File: config.mk
export PLATFORM = ihp-sg13g2
export DESIGN_NAME = uart_rx
export DESIGN_NICKNAME = d
export VERILOG_FILES = /design/src/rtl/uart_rx.sv
export SDC_FILE = /design/constraint.sdc
export NUM_CORES = 1
export LEC_CHECK = 0
export CAP_MARGIN = 10
export CELL_PAD_IN_SITES_DETAIL_PLACEMENT = 1
export CELL_PAD_IN_SITES_GLOBAL_PLACEMENT = 1
export CORE_UTILIZATION = 45
export CTS_CLUSTER_DIAMETER = 50
export CTS_CLUSTER_SIZE = 5
export DETAILED_ROUTE_END_ITERATION = 8
export DONT_BUFFER_PORTS = 1
export GPL_ROUTABILITY_DRIVEN = 0
export HOLD_SLACK_MARGIN = 0.02
export PLACE_DENSITY_LB_ADDON = 0.25
export SLEW_MARGIN = 30
export SYNTH_ARGS = -nofsm -noshare
export SYNTH_HDL_FRONTEND = slang
export SYNTH_SLANG_ARGS = --single-unit
File: constraint.sdc
create_clock -name clk_in -period 2.7 [get_ports clk_in]
set_clock_uncertainty 0.05 [all_clocks]
set_input_delay 0.27 -clock clk_in [delete_from_list [all_inputs] [get_ports clk_in]]
set_output_delay 0.27 -clock clk_in [all_outputs]
set_load 0.01 [all_outputs]
File: src/rtl/uart_rx.sv
// uart_rx: 8-bit UART receiver with optional even parity.
// Reports each character with a one-cycle word_done strobe and flags parity
// and framing errors. The serial line is synchronised before use, and every
// decision is made on the synchronised copy.
module uart_rx #(
    parameter int CLK_FREQ  = 8000000,
    parameter int BAUD_RATE = 115200,
    parameter int PARITY_EN = 0
) (
    input  logic       clk_in,
    input  logic       reset,
    input  logic       rx,
    input  logic       rx_en,
    output logic [7:0] rx_data,
    output logic       word_done,
    output logic       parity_err,
    output logic       frame_err
);

    // Bit period in clocks (rounded) and half of it, for mid-bit sampling.
    localparam int DIV  = (CLK_FREQ + BAUD_RATE / 2) / BAUD_RATE;
    localparam int HALF = DIV / 2;

    // Counter terminal values. The counter runs 0..N-1, so a sample lands
    // exactly N edges after the counter was cleared.
    localparam logic [15:0] DIV_LAST  = 16'(DIV - 1);
    localparam logic [15:0] HALF_LAST = 16'(HALF - 1);

    typedef enum logic [2:0] {
        IDLE,
        START,
        DATA,
        PARITY,
        STOP,
        WAIT_IDLE
    } state_t;

    state_t      state;
    state_t      next_state;

    logic        rx_meta;
    logic        rxs;

    logic [15:0] cnt;
    logic [15:0] cnt_next;
    logic [2:0]  bit_idx;
    logic [2:0]  bit_next;

    logic [7:0]  shift;
    logic        shift_en;
    logic        par_bit;
    logic        par_load;
    logic        stop_load;
    logic        stop_bit;
    logic        done_pend;

    // Two-flop synchroniser for the asynchronous serial line; idles high.
    always_ff @(posedge clk_in or negedge reset) begin
        if (!reset) begin
            rx_meta <= 1'b1;
            rxs     <= 1'b1;
        end else begin
            rx_meta <= rx;
            rxs     <= rx_meta;
        end
    end

    // State, bit counter and bit index registers.
    always_ff @(posedge clk_in or negedge reset) begin
        if (!reset) begin
            state   <= IDLE;
            cnt     <= 16'd0;
            bit_idx <= 3'd0;
        end else begin
            state   <= next_state;
            cnt     <= cnt_next;
            bit_idx <= bit_next;
        end
    end

    // Next-state logic: decides when to sample and what each sample means.
    always_comb begin
        next_state = state;
        cnt_next   = cnt + 16'd1;
        bit_next   = bit_idx;
        shift_en   = 1'b0;
        par_load   = 1'b0;
        stop_load  = 1'b0;
        case (state)
            IDLE: begin
                cnt_next = 16'd0;
                if (rx_en && !rxs) begin
                    next_state = START;
                end
            end
            START: begin
                if (cnt == HALF_LAST) begin
                    cnt_next = 16'd0;
                    bit_next = 3'd0;
                    if (rxs) begin
                        next_state = IDLE;
                    end else begin
                        next_state = DATA;
                    end
                end
            end
            DATA: begin
                if (cnt == DIV_LAST) begin
                    cnt_next = 16'd0;
                    shift_en = 1'b1;
                    bit_next = bit_idx + 3'd1;
                    if (bit_idx == 3'd7) begin
                        if (PARITY_EN != 0) begin
                            next_state = PARITY;
                        end else begin
                            next_state = STOP;
                        end
                    end
                end
            end
            PARITY: begin
                if (cnt == DIV_LAST) begin
                    cnt_next   = 16'd0;
                    par_load   = 1'b1;
                    next_state = STOP;
                end
            end
            STOP: begin
                if (cnt == DIV_LAST) begin
                    cnt_next  = 16'd0;
                    stop_load = 1'b1;
                    if (rxs) begin
                        next_state = IDLE;
                    end else begin
                        next_state = WAIT_IDLE;
                    end
                end
            end
            WAIT_IDLE: begin
                cnt_next = 16'd0;
                if (rxs) begin
                    next_state = IDLE;
                end
            end
            default: begin
                cnt_next   = 16'd0;
                next_state = IDLE;
            end
        endcase
    end

    // Frame datapath: LSB-first shift register, parity term and stop capture.
    // The stop sample only arms done_pend; outputs update one edge later.
    always_ff @(posedge clk_in or negedge reset) begin
        if (!reset) begin
            shift     <= 8'h00;
            par_bit   <= 1'b0;
            stop_bit  <= 1'b1;
            done_pend <= 1'b0;
        end else begin
            done_pend <= stop_load;
            if (shift_en) begin
                shift <= {rxs, shift[7:1]};
            end
            if (par_load) begin
                par_bit <= (^shift) ^ rxs;
            end
            if (stop_load) begin
                stop_bit <= rxs;
            end
        end
    end

    // Output registers: strobe for one cycle and hold results until next frame.
    always_ff @(posedge clk_in or negedge reset) begin
        if (!reset) begin
            rx_data    <= 8'h00;
            word_done  <= 1'b0;
            parity_err <= 1'b0;
            frame_err  <= 1'b0;
        end else begin
            word_done <= done_pend;
            if (done_pend) begin
                rx_data    <= shift;
                parity_err <= (PARITY_EN != 0) ? par_bit : 1'b0;
                frame_err  <= ~stop_bit;
            end
        end
    end

endmodule

After elaboration in Yosys (flattened, before gate mapping). Cells that the tools add are included.

Word-level logic and storage cells: 55. Input bits: 4. Flip-flop bits (word level): 44. Output and inout bits: 11.

Bitwise operators: 1. Eq/ne operators: 15. Add/subtract/negate cells: 2. Reduce and logical (&&, ||, !) cells: 7. Muxes and demuxes: 19.

Operators by type and width (number): $mux W16 (2); $pmux W16 S2 (1); $mux W3 (10); $pmux W3 S6 (1); $add A16 B1 Y16 const B (1); $eq A16 B6 Y1 const B (1); $eq A16 B7 Y1 const B (1); $ne A2 B2 Y1 const B (7); $eq A3 B3 Y1 const B (3); $reduce_and A7 Y1 (1); $eq A3 B2 Y1 const B (2); $pmux W3 S2 (1); $add A3 B1 Y3 const B (1); $eq A3 B1 Y1 const B (1); $logic_not A3 Y1 (1); $mux W1 (3); $reduce_and A3 Y1 (1); $reduce_or A3 Y1 (1); $mux W2 (1); $reduce_bool A2 Y1 (1); $logic_and A1 B1 Y1 (1); $logic_not A1 Y1 (1); $not A1 Y1 (1).

Longest topological paths before layout. Gate-level depths: netlist of run 1.

Word-level depth: 4. Mapped depth: 7. Mapped depth without buffers: 5.

Worst setup path after synthesis of run 1. No wires, ideal clock.

Kind: register to register. Start point: register cnt[8]. End point: register state[0]. Library setup time: 0.122 ns. Path buffers: 1. Required time: 2.528 ns. Slack: 1.399 ns. Clock period less this slack: 1.301 ns. Arrival time: 1.129 ns. Cell stages (with the launch flop): 7. Path through: dfrbpq_1 buf_4 or4_1 nor4_1 a21oi_1 nor4_2 mux2_1.

Cells in the longest elaborated chain, start to end: 3. Elaborated cells on any way between the ends: 7. Those cells by class: 6 x eq/ne; 1 x reduce/logical.

RTL lines: start, declared (RTL line 44) `logic [15:0] cnt;`; start signal, assigned (RTL line 76) `cnt <= cnt_next;`; $eq A16 B7 Y1 / $eq A16 B6 Y1 (equally long branches); $ne A2 B2 Y1 (no source line); $reduce_and A7 Y1 (no source line) (*); end signal, assigned (RTL line 75) `state <= next_state;`; end, declared (RTL line 38) `state_t state;`.

Every way passes the cells marked *; elsewhere a longest branch is shown, timed or not. A chain may end at the register's enable or synchronous reset.

Worst setup path after layout of run 1.
Start point: register cnt[0]. End point: register cnt[15].

Cells in the longest elaborated chain, start to end: 3. Elaborated cells on any way between the ends: 6. Those cells by class: 1 x add/sub; 2 x eq/ne; 3 x mux.

RTL lines: $add A16 B1 Y16 (tied with other cells) (RTL line 84) `cnt_next = cnt + 16'd1;`; $mux W16, on equally long branches; $pmux W16 S2 (*) (RTL line 89) `case (state)`; via cnt_next[15] (RTL line 45) `logic [15:0] cnt_next;`.

Mark *: on every way through the listed nets, which the timed path passes. The rest lies on a longest branch.

==> results of run 1 <==
[cell usage after synthesis, drive strengths merged]
library cell | number | share of area, %
a21o | 3 | 1.0
nor4 | 7 | 3.0
tielo | 1 | 0.20
dfrbpq | 44 | 59
o21ai | 3 | 0.75
or3 | 3 | 1.1
and4 | 1 | 0.40
buf | 6 | 1.6
a21oi | 6 | 1.5
nand2 | 8 | 1.6
xnor2 | 7 | 2.8
nand2b | 2 | 0.50
mux2 | 20 | 9.9
xor2 | 8 | 3.2
inv | 8 | 1.2
and2 | 8 | 2.0
nand3 | 7 | 1.7
nor3 | 1 | 0.25
nor2 | 21 | 4.4
nand4 | 5 | 1.5
or4 | 1 | 0.40
and3 | 3 | 1.0
nor2b | 4 | 0.99
[worst min-delay path by stage]
stage,endpoint,depth (start not counted)
2_1_floorplan,rxs,0
3_3_place_gp,rxs,0
3_5_place_dp,rxs,0
4_1_cts,rx_meta,1
5_1_grt,cnt[6],0
6_report,cnt[6],0
[stage by stage]
| step | utilization [%] | area (um2) | power (mW) |
|---|---|---|---|
| 2_1_floorplan | - | 3650 | 1.03 |
| 3_3_place_gp | 46.5 | 3630 | 1.05 |
| 3_5_place_dp | 46.5 | 3630 | 1.06 |
| 4_1_cts | 48.5 | 3780 | 1.33 |
| 5_1_grt | 48.7 | 3800 | 1.37 |
| 6_report | 48.7 | 3800 | 1.32 |
[kinds of logic (layout without fill, tap and decap cells)]
| group | Yosys count | in the layout |
|---|---|---|
| and+or+nand+nor | 71 | 71 |
| DFF | 44 | 44 |
| muxes | 20 | 20 |
| xor gates and xnor gates | 15 | 15 |
| buffers and inverters | 14 | 27 |
| AOI/OAI and AO/OA | 12 | 12 |
| other | 1 | 1 |
[layout make-up]
| cell class | count | area share, % |
|---|---|---|
| repair buffers | 6 | 1.38 |
| multi-input cells | 118 | 36.5 |
| clock inverters | 4 | 0.573 |
| inverters | 8 | 1.15 |
| flip-flops and latches | 44 | 56.7 |
| tie cells | 1 | 0.191 |
| clock buffers | 9 | 3.44 |
[where the power goes]
part           internal, mW  switching, mW  total [mW]
registers             0.915         0.0232       0.938
logic                0.0484         0.0629       0.111
clock network         0.127          0.144       0.271
total                  1.09          0.230        1.32
[metal layers]
layer	track usage [%]	vias to the layer above	share of wire [%]
Metal1	-	661	-
Metal2	13.2	596	57
Metal3	7.17	2	43
Metal4	0	0	0.079
Metal5	0	-	0
[sequential cells by signal (all words and copies together), names as in the netlist]
| register | cells |
|---|---|
| word_done | 1 |
| rx_data | 8 |
| rx_meta | 1 |
| stop_bit | 1 |
| shift | 8 |
| rxs | 1 |
| bit_idx | 3 |
| done_pend | 1 |
| frame_err | 1 |
| state | 3 |
| cnt | 16 |
[what timing repair did]
item,4_1_cts,5_1_grt
hold endpoints to repair,0,1
setup buffers,0,0
hold buffers,0,1
==> implementation parameters, run 1 <==
Parameter                              Value

Outcome
  Result of the run    complete, no violations

Critical path
  CP dominant cell by count    nand4_1
  Arrival time at the worst endpoint    between 1500 and 2000 ps
  Crit. Startpoint    cnt[0]
  Worst flop-to-flop path endpoint    cnt[15]
  Data required time of the critical path    between 2000 and 3000 ps
  Launch instance of the worst register-to-register path    cnt[0]
  Worst path top cell family by delay    simple AND/OR/NAND/NOR gates
  Sort of element at the end of the critical path    register
  Logic depth of the worst path, buffers included    5
  Sort of element at the start of the critical path    register
  Cell breakdown of the critical path    nand4_1, nor4_2, nand4_1, xor2_1, nor2_1
  Largest stage delay on the critical path    ~400 ps
  Largest fanout on the critical path    8
  Endpoint of the most critical setup path    cnt[15]
  CP max-delay cell    nor4_2
  Worst reg2reg setup slack    ~1200 ps
  CP Buf/Inv Count    0
  R2r worst-path depth    5
  Kind of critical path    reg2reg

Floorplan
  Y dimension of the die    approximately 130 um
  Number of tap instances    0
  Die footprint    ~16000 um2
  Die W    around 130 um
  Top-Level Pins    15
  Initial Util    between 40% and 50%
  Number of core rows    23
  Core footprint    slightly below 8000 um2

Power
  Static Leak    between 200 and 250 nW
  Cell Pwr Density    between 300 and 400 nW/um2
  Worst IR Drop VDD    between 2000 and 2500 uV

Routing
  Initial drt markers    between 50 and 60
  DRC viols    0
  Wire length on Metal2    ~2.9 mm
  Total length of routed wires    slightly above 5 mm
  TritonRoute pass-1 iters    4
  Routed wire length on Metal3    approximately 2.2 mm
  Vias/cell    between 6 and 7
  Number of vias in the routed layout    about 1300
  Antenna violation net count after detailed routing    0
  Wire length on Metal4    approximately 4 um
  Average wire length per cell after detail routing    approximately 27 um

Place
  Port Buf Inserts    0
  HPWL after detailed placement    about 3.6 mm
  DP Cell Count    around 180
  Minimum setup slack after placement    ~1200 ps

STA
  Worst hold slack    about 80 ps
  Setup slack after layout    roughly 1200 ps
  Slew at the pin closest to its max-slew limit    between 300 and 400 ps
  Max-fanout violation count    0
  Total setup violations reported at the end of the flow    0
  Setup TNS    0 ps
  Slew HR    between 80 and 90%
  Final Slew Violations    0
  Post-route clock period utilization    ~56%
  Upper clock frequency limit    around 0.66 GHz
  Final hold violation count    0
  Crit path time final    between 1500 and 2000 ps
  Setup repair after global routing missed its margin    no

Clock tree
  H-tree depth    3
  Maximum root-to-sink buffer count    2
  Clk Latency, worst-skew pair    230 ps
  Library cell used as clock root buffer    buf_4
  Clk pin slew, worst setup/hold paths    around 50 ps
  Sink Count    44
  Number of gates resized after CTS    0
  CTS tree    done
  Num CTS Buffers    9

Layout
  Post-layout instance count excluding filler cells    190
  Filler cells    between 500 and 600
  Growth of design area from synthesis to finish    4.02%
  Multi-input combinational cell area    around 1400 um2
  Count of inserted antenna diode cells    0
  Most common cell after layout, fill and taps aside    dfrbpq_1
  Leading cell types in the layout, fill and taps excluded    dfrbpq_1 (44), mux2_1 (20), nor2_1 (19), inv_1 (12), buf_4 (9)
  Net count of the finished layout    ~190
  Fraction of final layout cells with drive strength greater than 1    under 10%
  Area taken by flip-flops and latches    approximately 2200 um2

Worst hold path
  Path type of the worst min-delay path    in2async

Logic synthesis
  Post-Syn Area per Cell    about 21 um2
  Combinational family with the most area after synthesis    simple AND/OR/NAND/NOR gates
  Cell area after synthesis    around 3700 um2
  Number of synthesized register bits    44
  Basic-gate share of the synthesized area counting and, or, nand and nor cells    18.8%
  Compound-cell area share of the yosys netlist    ~3.3%
  Sequential area share after synthesis    between 50% and 60%
  Number of standard cells after synthesis    ~180
  Xor and xnor area share after synthesis    under 10%
  Yosys warns    1
  Mapped Nets    around 180
  Post-synthesis cell type count    27
  Multiplexer share of the synthesized area    between 9 and 10%

Global route
  Number of global-route vias before repair    1351
  Pin count of the biggest net entering global routing    45
  GR Overflow Total    0
  Wire length of the first global-routing pass    8.33 mm
  Antenna violations before repair    0
  Overall routing resource usage    slightly below 5%

Flow run
  Max-Cap Viols    0
Note: power is estimated with default switching activity, not from simulation.
==> run 2, diff against run 1 <==
==> constraint.sdc (replaced) <==
create_clock -name clk_in -period 1.4 [get_ports clk_in]
set_clock_uncertainty 0.05 [all_clocks]
set_input_delay 0.14 -clock clk_in [delete_from_list [all_inputs] [get_ports clk_in]]
set_output_delay 0.14 -clock clk_in [all_outputs]
set_load 0.01 [all_outputs]
==> run 2 against run 1 <==
Against the previous run: the flow now finishes with violations (max-fanout violations); combinational power rose by 120%; die area did not move; global-route usage rose by 0.065 points; sequential share of layout area fell by 1.6 points; first-iteration DRC count fell by 9.1%; largest power group unchanged.
==> implementation parameters, run 2 (synthesis results as in run 1) <==
Parameter                              Value

Critical path
  Data required time of the critical path    1470 ps (was 2760 ps)
  Arrival time at the worst endpoint    1370 ps (was 1560 ps)
  Kind of critical path    reg2reg (unchanged)
  Largest fanout on the critical path    4 (was 8)
  Sort of element at the start of the critical path    register (unchanged)
  Sort of element at the end of the critical path    register (unchanged)

STA
  Upper clock frequency limit    0.768 GHz (was 0.665 GHz)
  Setup TNS    0 ps (unchanged)
  Total setup violations reported at the end of the flow    0 (unchanged)
  Post-route clock period utilization    93.0% (was 55.7%)
  Setup repair after global routing missed its margin    no (unchanged)
  Final Slew Violations    0 (unchanged)
  Slew at the pin closest to its max-slew limit    230 ps (was 378 ps)
  Max-fanout violation count    1 (was 0)
  Crit path time final    1300 ps (was 1500 ps)
  Final hold violation count    0 (unchanged)
  Slew HR    90.8% (was 84.9%)

Layout
  Fraction of final layout cells with drive strength greater than 1    11.3% (was 7.89%)
  Most common cell after layout, fill and taps aside    dfrbpq_1 (unchanged)
  Net count of the finished layout    197 (was 192)
  Growth of design area from synthesis to finish    7.05% (was 4.02%)
  Biggest regs    cnt (16), rx_data (8), shift (8) (unchanged)
  Post-layout instance count excluding filler cells    195 (was 190)
  Count of inserted antenna diode cells    0 (unchanged)
  Leading cell types in the layout, fill and taps excluded    dfrbpq_1 (44), mux2_1 (20), nor2_1 (19), inv_1 (12), buf_4 (9) (unchanged)
  Largest register FFs    16 (unchanged)
  Top register by number of flip-flops    cnt (unchanged)

Global route
  Wire length of the first global-routing pass    8.58 mm (was 8.33 mm)
  Overall routing resource usage    4.97% (was 4.90%)
  Antenna violations before repair    0 (unchanged)
  GR Overflow Total    0 (unchanged)
  Pin count of the biggest net entering global routing    45 (unchanged)
  Number of global-route vias before repair    1380 (was 1351)

Routing
  DRC viols    0 (unchanged)
  Number of vias in the routed layout    1263 (was 1259)
  Total length of routed wires    5.18 mm (was 5.04 mm)
  TritonRoute pass-1 iters    4 (unchanged)
  Average wire length per cell after detail routing    26.6 um (was 26.5 um)
  Vias/cell    6.48 (was 6.63)
  Antenna violation net count after detailed routing    0 (unchanged)
  Initial drt markers    50 (was 55)

Clock tree
  CTS tree    done (unchanged)
  H-tree depth    3 (unchanged)
  Sink Count    44 (unchanged)
  Clk Latency, worst-skew pair    230 ps (about the same)
  Library cell used as clock root buffer    buf_4 (unchanged)
  Clk pin slew, worst setup/hold paths    50 ps (about the same)
  Maximum root-to-sink buffer count    2 (unchanged)
  Num CTS Buffers    9 (unchanged)

Power
  Total Power Consumption    2.56 mW (was 1.32 mW)
  Worst IR Drop VDD    2840 uV (was 2030 uV)
  Static Leak    244 nW (was 247 nW)
  Cell Pwr Density    655 nW/um2 (was 347 nW/um2)

Floorplan
  Y dimension of the die    125 um (unchanged)
  Die footprint    15600 um2 (unchanged)
  Top-Level Pins    15 (unchanged)
  Number of core rows    23 (unchanged)
  Die W    125 um (unchanged)
  Core footprint    7800 um2 (unchanged)
  Number of tap instances    0 (unchanged)
  Initial Util    46.8% (unchanged)

Outcome
  Result of the run    finished with violations (was complete, no violations)
  Violations in the final reports    max-fanout violations

Place
  Port Buf Inserts    0 (unchanged)
  HPWL after detailed placement    3.73 mm (was 3.62 mm)
  DP Cell Count    179 (was 176)

Flow run
  Max-Cap Viols    0 (unchanged)

Worst hold path
  Path type of the worst min-delay path    in2async (unchanged)
==> run 2: worst paths after layout <==
path	from	to	slack (ps)	cells past startpoint
setup / recovery	cnt[9]	state[0]	100	5
hold / removal	reset	cnt[3]	80	1
setup reg to reg	cnt[9]	state[0]	100	5
hold reg to reg	rx_meta	rxs	150	0
max in group asynchronous	reset	shift[4]	1180	1
min in group clk_in	rx_meta	rxs	150	0
==> run 2: cell type report <==
cell class,instances,area (um2)
clock inverter,4,21.8
fill,500,3890
tie,1,7.26
multi-input combinational,118,1400
timing repair buffer,11,147
sequential,44,2160
clock buffer,9,131
inverter,8,43.5
==> run 2: critical path, stage by stage, from the launching register on <==
cell and delay, ps:
dfrbpq_1 210, or4_1 230, nor4_1 200, a21oi_1 150
nor4_2 160, mux2_1 180
==> run 2: metal layers <==
metal   up-vias  wire (um)  track usage (%)  part of all wire [%]
Metal1      672          -                -                     -
Metal2      584       3040             13.2                    59
Metal3        7       2100             7.42                    41
Metal4        0         42                0                  0.81
Metal5        -          0                0                     0
==> run 2: timing repair <==
item / in CTS / in global routing
hold endpoints to repair: 45 / 44
hold buffers: 1 / 1
endpoints found under the setup margin: 0 / 11
resized for setup: 0 / 3
setup buffers: 0 / 1
==> run 2: report_power, final <==
part	internal, mW	switching (mW)
Sequential	1.76	0.0455
Clock	0.244	0.269
Combinational	0.105	0.135
Total	2.11	0.449
==> run 2: metrics by stage <==
| stage | setup WS [ps] | util (%) | hold WS, ps | instance area (um2) |
|---|---|---|---|---|
| 2_1_floorplan | 98.7 | - | 134 | 3650 |
| 3_3_place_gp | 102 | 47.1 | 134 | 3670 |
| 3_5_place_dp | 43.9 | 47.1 | 135 | 3670 |
| 4_1_cts | 30.9 | 49.2 | -33.3 | 3840 |
| 5_1_grt | 4.97 | 50.1 | 62.8 | 3910 |
| 6_report | 98.3 | 50.1 | 77.0 | 3910 |
==> run 3, diff against run 2 <==
--- a/config.mk
+++ b/config.mk
@@ -16,6 +16,7 @@
 export GPL_ROUTABILITY_DRIVEN = 0
 export HOLD_SLACK_MARGIN = 0.02
 export PLACE_DENSITY_LB_ADDON = 0.25
+export SETUP_SLACK_MARGIN = 0.4
 export SLEW_MARGIN = 30
 export SYNTH_ARGS = -nofsm -noshare
 export SYNTH_HDL_FRONTEND = slang
==> run 3 against run 2 <==
Against the previous run: the flow finishes with violations (negative hold slack); worst setup slack improved by 27 ps; sequential share of layout area is 4.1 points lower; combinational power up 36%; core utilization rose by 4.5 points; final area increased by 8.9%; count of clock-buffer cells in the layout up 3; sequential power barely moved; critical path type unchanged; critical endpoint unchanged.
==> implementation parameters, run 3 (synthesis results as in run 1) <==
Parameter                              Value

Floorplan
  Die W    125 um (unchanged)
  Die footprint    15600 um2 (unchanged)
  Top-Level Pins    15 (unchanged)
  Initial Util    46.8% (unchanged)
  Core footprint    7800 um2 (unchanged)
  Number of core rows    23 (unchanged)
  Number of tap instances    0 (unchanged)
  Y dimension of the die    125 um (unchanged)

Clock tree
  Num CTS Buffers    9 (unchanged)
  Library cell used as clock root buffer    buf_4 (unchanged)
  Number of hold buffers added after cts    1 (unchanged)
  Sink Count    44 (unchanged)
  Maximum root-to-sink buffer count    2 (unchanged)
  CTS tree    done (unchanged)
  H-tree depth    3 (unchanged)
  Clk pin slew, worst setup/hold paths    50 ps (about the same)
  Clk Latency, worst-skew pair    230 ps (about the same)

Critical path
  Arrival time at the worst endpoint    1340 ps (was 1370 ps)
  Worst flop-to-flop path endpoint    state[0] (unchanged)
  Largest stage delay on the critical path    220 ps (was 230 ps)
  Largest fanout on the critical path    3 (was 4)
  Launch instance of the worst register-to-register path    cnt[9] (unchanged)
  Worst path top cell family by delay    simple AND/OR/NAND/NOR gates (unchanged)
  Sort of element at the end of the critical path    register (unchanged)
  Data required time of the critical path    1460 ps (was 1470 ps)
  Kind of critical path    reg2reg (unchanged)
  Crit. Startpoint    cnt[9] (unchanged)
  Worst reg2reg setup slack    130 ps (was 100 ps)
  Cell breakdown of the critical path    or4_1, buf_1, nor4_2, a21oi_2, nor4_2, mux2_1 (was or4_1, nor4_1, a21oi_1, nor4_2, mux2_1)
  CP dominant cell by count    nor4_2
  CP Buf/Inv Count    1 (was 0)
  Sort of element at the start of the critical path    register (unchanged)
  CP max-delay cell    or4_1 (unchanged)
  R2r worst-path depth    6 (was 5)

Place
  Minimum setup slack after placement    65.7 ps (was 43.9 ps)
  HPWL after detailed placement    3.61 mm (was 3.73 mm)
  Port Buf Inserts    0 (unchanged)
  Instance area at placement    3700 um2 (was 3670 um2)

Flow run
  Max-Cap Viols    0 (unchanged)

Power
  Sequential cell fraction of total power    67.3% (was 70.6%)
  Worst IR Drop VDD    7340 uV (was 2840 uV)
  Cell Pwr Density    632 nW/um2 (was 655 nW/um2)
  Proportion of total power due to net switching    18.3% (was 17.5%)
  Static Leak    221 nW (was 244 nW)
  Clock Power Share    20.6% (was 20.0%)
  Net switching power    0.492 mW (was 0.449 mW)
  Total Power Consumption    2.69 mW (was 2.56 mW)
  Proportion of power drawn by combinational gates    12.1% (was 9.4%)
  Cell internal pwr    2.20 mW (was 2.11 mW)

Layout
  Count of inserted antenna diode cells    0 (unchanged)
  Most common cell after layout, fill and taps aside    dfrbpq_1 (unchanged)
  Filler cells    491 (was 500)
  Top register by number of flip-flops    cnt (unchanged)
  Growth of design area from synthesis to finish    16.6% (was 7.05%)
  Fraction of final layout cells with drive strength greater than 1    24.4% (was 11.3%)
  Final std cell area, no fill    4260 um2 (was 3910 um2)
  Largest register FFs    16 (unchanged)
  Leading cell types in the layout, fill and taps excluded    dfrbpq_1 (34), buf_1 (29), mux2_1 (20), nor2_1 (14), buf_4 (12) (was dfrbpq_1 (44), mux2_1 (20), nor2_1 (19), inv_1 (12), buf_4 (9))
  Net count of the finished layout    224 (was 197)
  Biggest regs    cnt (16), rx_data (8), shift (8) (unchanged)

Routing
  Top layer reached by signal wires    Metal4 (unchanged)
  Vias/cell    6.10 (was 6.48)
  Initial drt markers    78 (was 50)
  Average wire length per cell after detail routing    25.5 um (was 26.6 um)
  Total length of routed wires    5.73 mm (was 5.18 mm)
  Wire length on Metal2    3.25 mm (was 3.04 mm)
  TritonRoute pass-1 iters    4 (unchanged)
  Routed wire length on Metal3    2.43 mm (was 2.10 mm)
  Number of vias in the routed layout    1372 (was 1263)
  DRC viols    0 (unchanged)
  Wire length on Metal4    47 um (was 42 um)
  Antenna violation net count after detailed routing    0 (unchanged)

Global route
  GR Overflow Total    0 (unchanged)
  Antenna violations before repair    0 (unchanged)
  Wire length of the first global-routing pass    9.01 mm (was 8.58 mm)
  Overall routing resource usage    5.33% (was 4.97%)
  Number of global-route vias before repair    1408 (was 1380)
  Pin count of the biggest net entering global routing    45 (unchanged)

STA
  Setup TNS    0 ps (unchanged)
  Setup slack after layout    125 ps (was 98.3 ps)
  Post-route clock period utilization    91.1% (was 93.0%)
  Worst hold slack    -44.6 ps (was 77.0 ps)
  Final Slew Violations    0 (unchanged)
  Final hold violation count    44 (was 0)
  Total setup violations reported at the end of the flow    0 (unchanged)
  Crit path time final    1270 ps (was 1300 ps)
  Max-fanout violation count    0 (was 1)
  Slew at the pin closest to its max-slew limit    220 ps (was 230 ps)
  Upper clock frequency limit    0.784 GHz (was 0.768 GHz)
  Setup repair after global routing missed its margin    yes (was no)
  Slew HR    91.2% (was 90.8%)

Worst hold path
  Path type of the worst min-delay path    in2async (unchanged)

Outcome
  Violations in the final reports    negative hold slack (was max-fanout violations)
  Result of the run    finished with violations (unchanged)
run 3: cell count changes in the layout (fill, tap and decap cells not counted), moves of 3 or more:
cell      change
nor2b_1       -3
buf_4         +3
nor2_1        -5
dfrbpq_2     +10
buf_8         +3
dfrbpq_1     -10
nor2_2        +5
buf_1        +23
nor2b_2       +3
run 3: metal layers:
layer	track usage (%)	up-vias
Metal1	-	728
Metal5	0	-
Metal2	14.6	639
Metal3	7.58	5
Metal4	0	0
run 3: worst reg2reg max path, delay by kind of cell, from the launching register on:
kind,cells,stage delay [ps]
AND/OR/NAND/NOR,3,530
flip-flops,1,190
multiplexers,1,190
AO/OA/AOI/OAI,1,120
buffers and inverters,1,90
run 3: power groups by stage:
stage / clock network (mW) / registers [mW] / logic [mW]
2_1_floorplan: 0 / 1.82 / 0.179
3_3_place_gp: 0 / 1.84 / 0.219
3_5_place_dp: 0 / 1.84 / 0.225
4_1_cts: 0.570 / 1.81 / 0.277
5_1_grt: 0.628 / 1.81 / 0.360
6_report: 0.554 / 1.81 / 0.327
run 3: worst max path at each step:
stage | end | slack (ps) | cells after the start
after floorplan | cnt[12] | 180 | 5
after global placement | state[0] | 130 | 6
after detailed placement | shift[2] | 70 | 5
after CTS | state[0] | 130 | 6
after global routing | state[0] | 50 | 6
final | state[0] | 130 | 6
run 3: what timing repair did:
action	in CTS	in global routing
endpoints found under the hold margin	45	44
setup endpoints to repair	32	30
resized for setup	21	14
setup buffers	14	15
pin swaps	7	14
run 3: layout make-up:
| cell class | instances | area [um2] | area share [%] |
|---|---|---|---|
| clock buffers | 12 | 152 | 3.58 |
| clock inverters | 4 | 21.8 | 0.511 |
| inverters | 8 | 45.4 | 1.07 |
| multi-input cells | 118 | 1480 | 34.7 |
| flip-flops and latches | 44 | 2170 | 51.0 |
| tie cells | 1 | 7.26 | 0.170 |
| repair buffers | 38 | 379 | 8.90 |
run 3: per-stage QoR:
stage,util (%),instances
2_1_floorplan,-,177
3_3_place_gp,47.4,179
3_5_place_dp,47.4,179
4_1_cts,52.4,210
5_1_grt,54.6,225
6_report,54.6,225
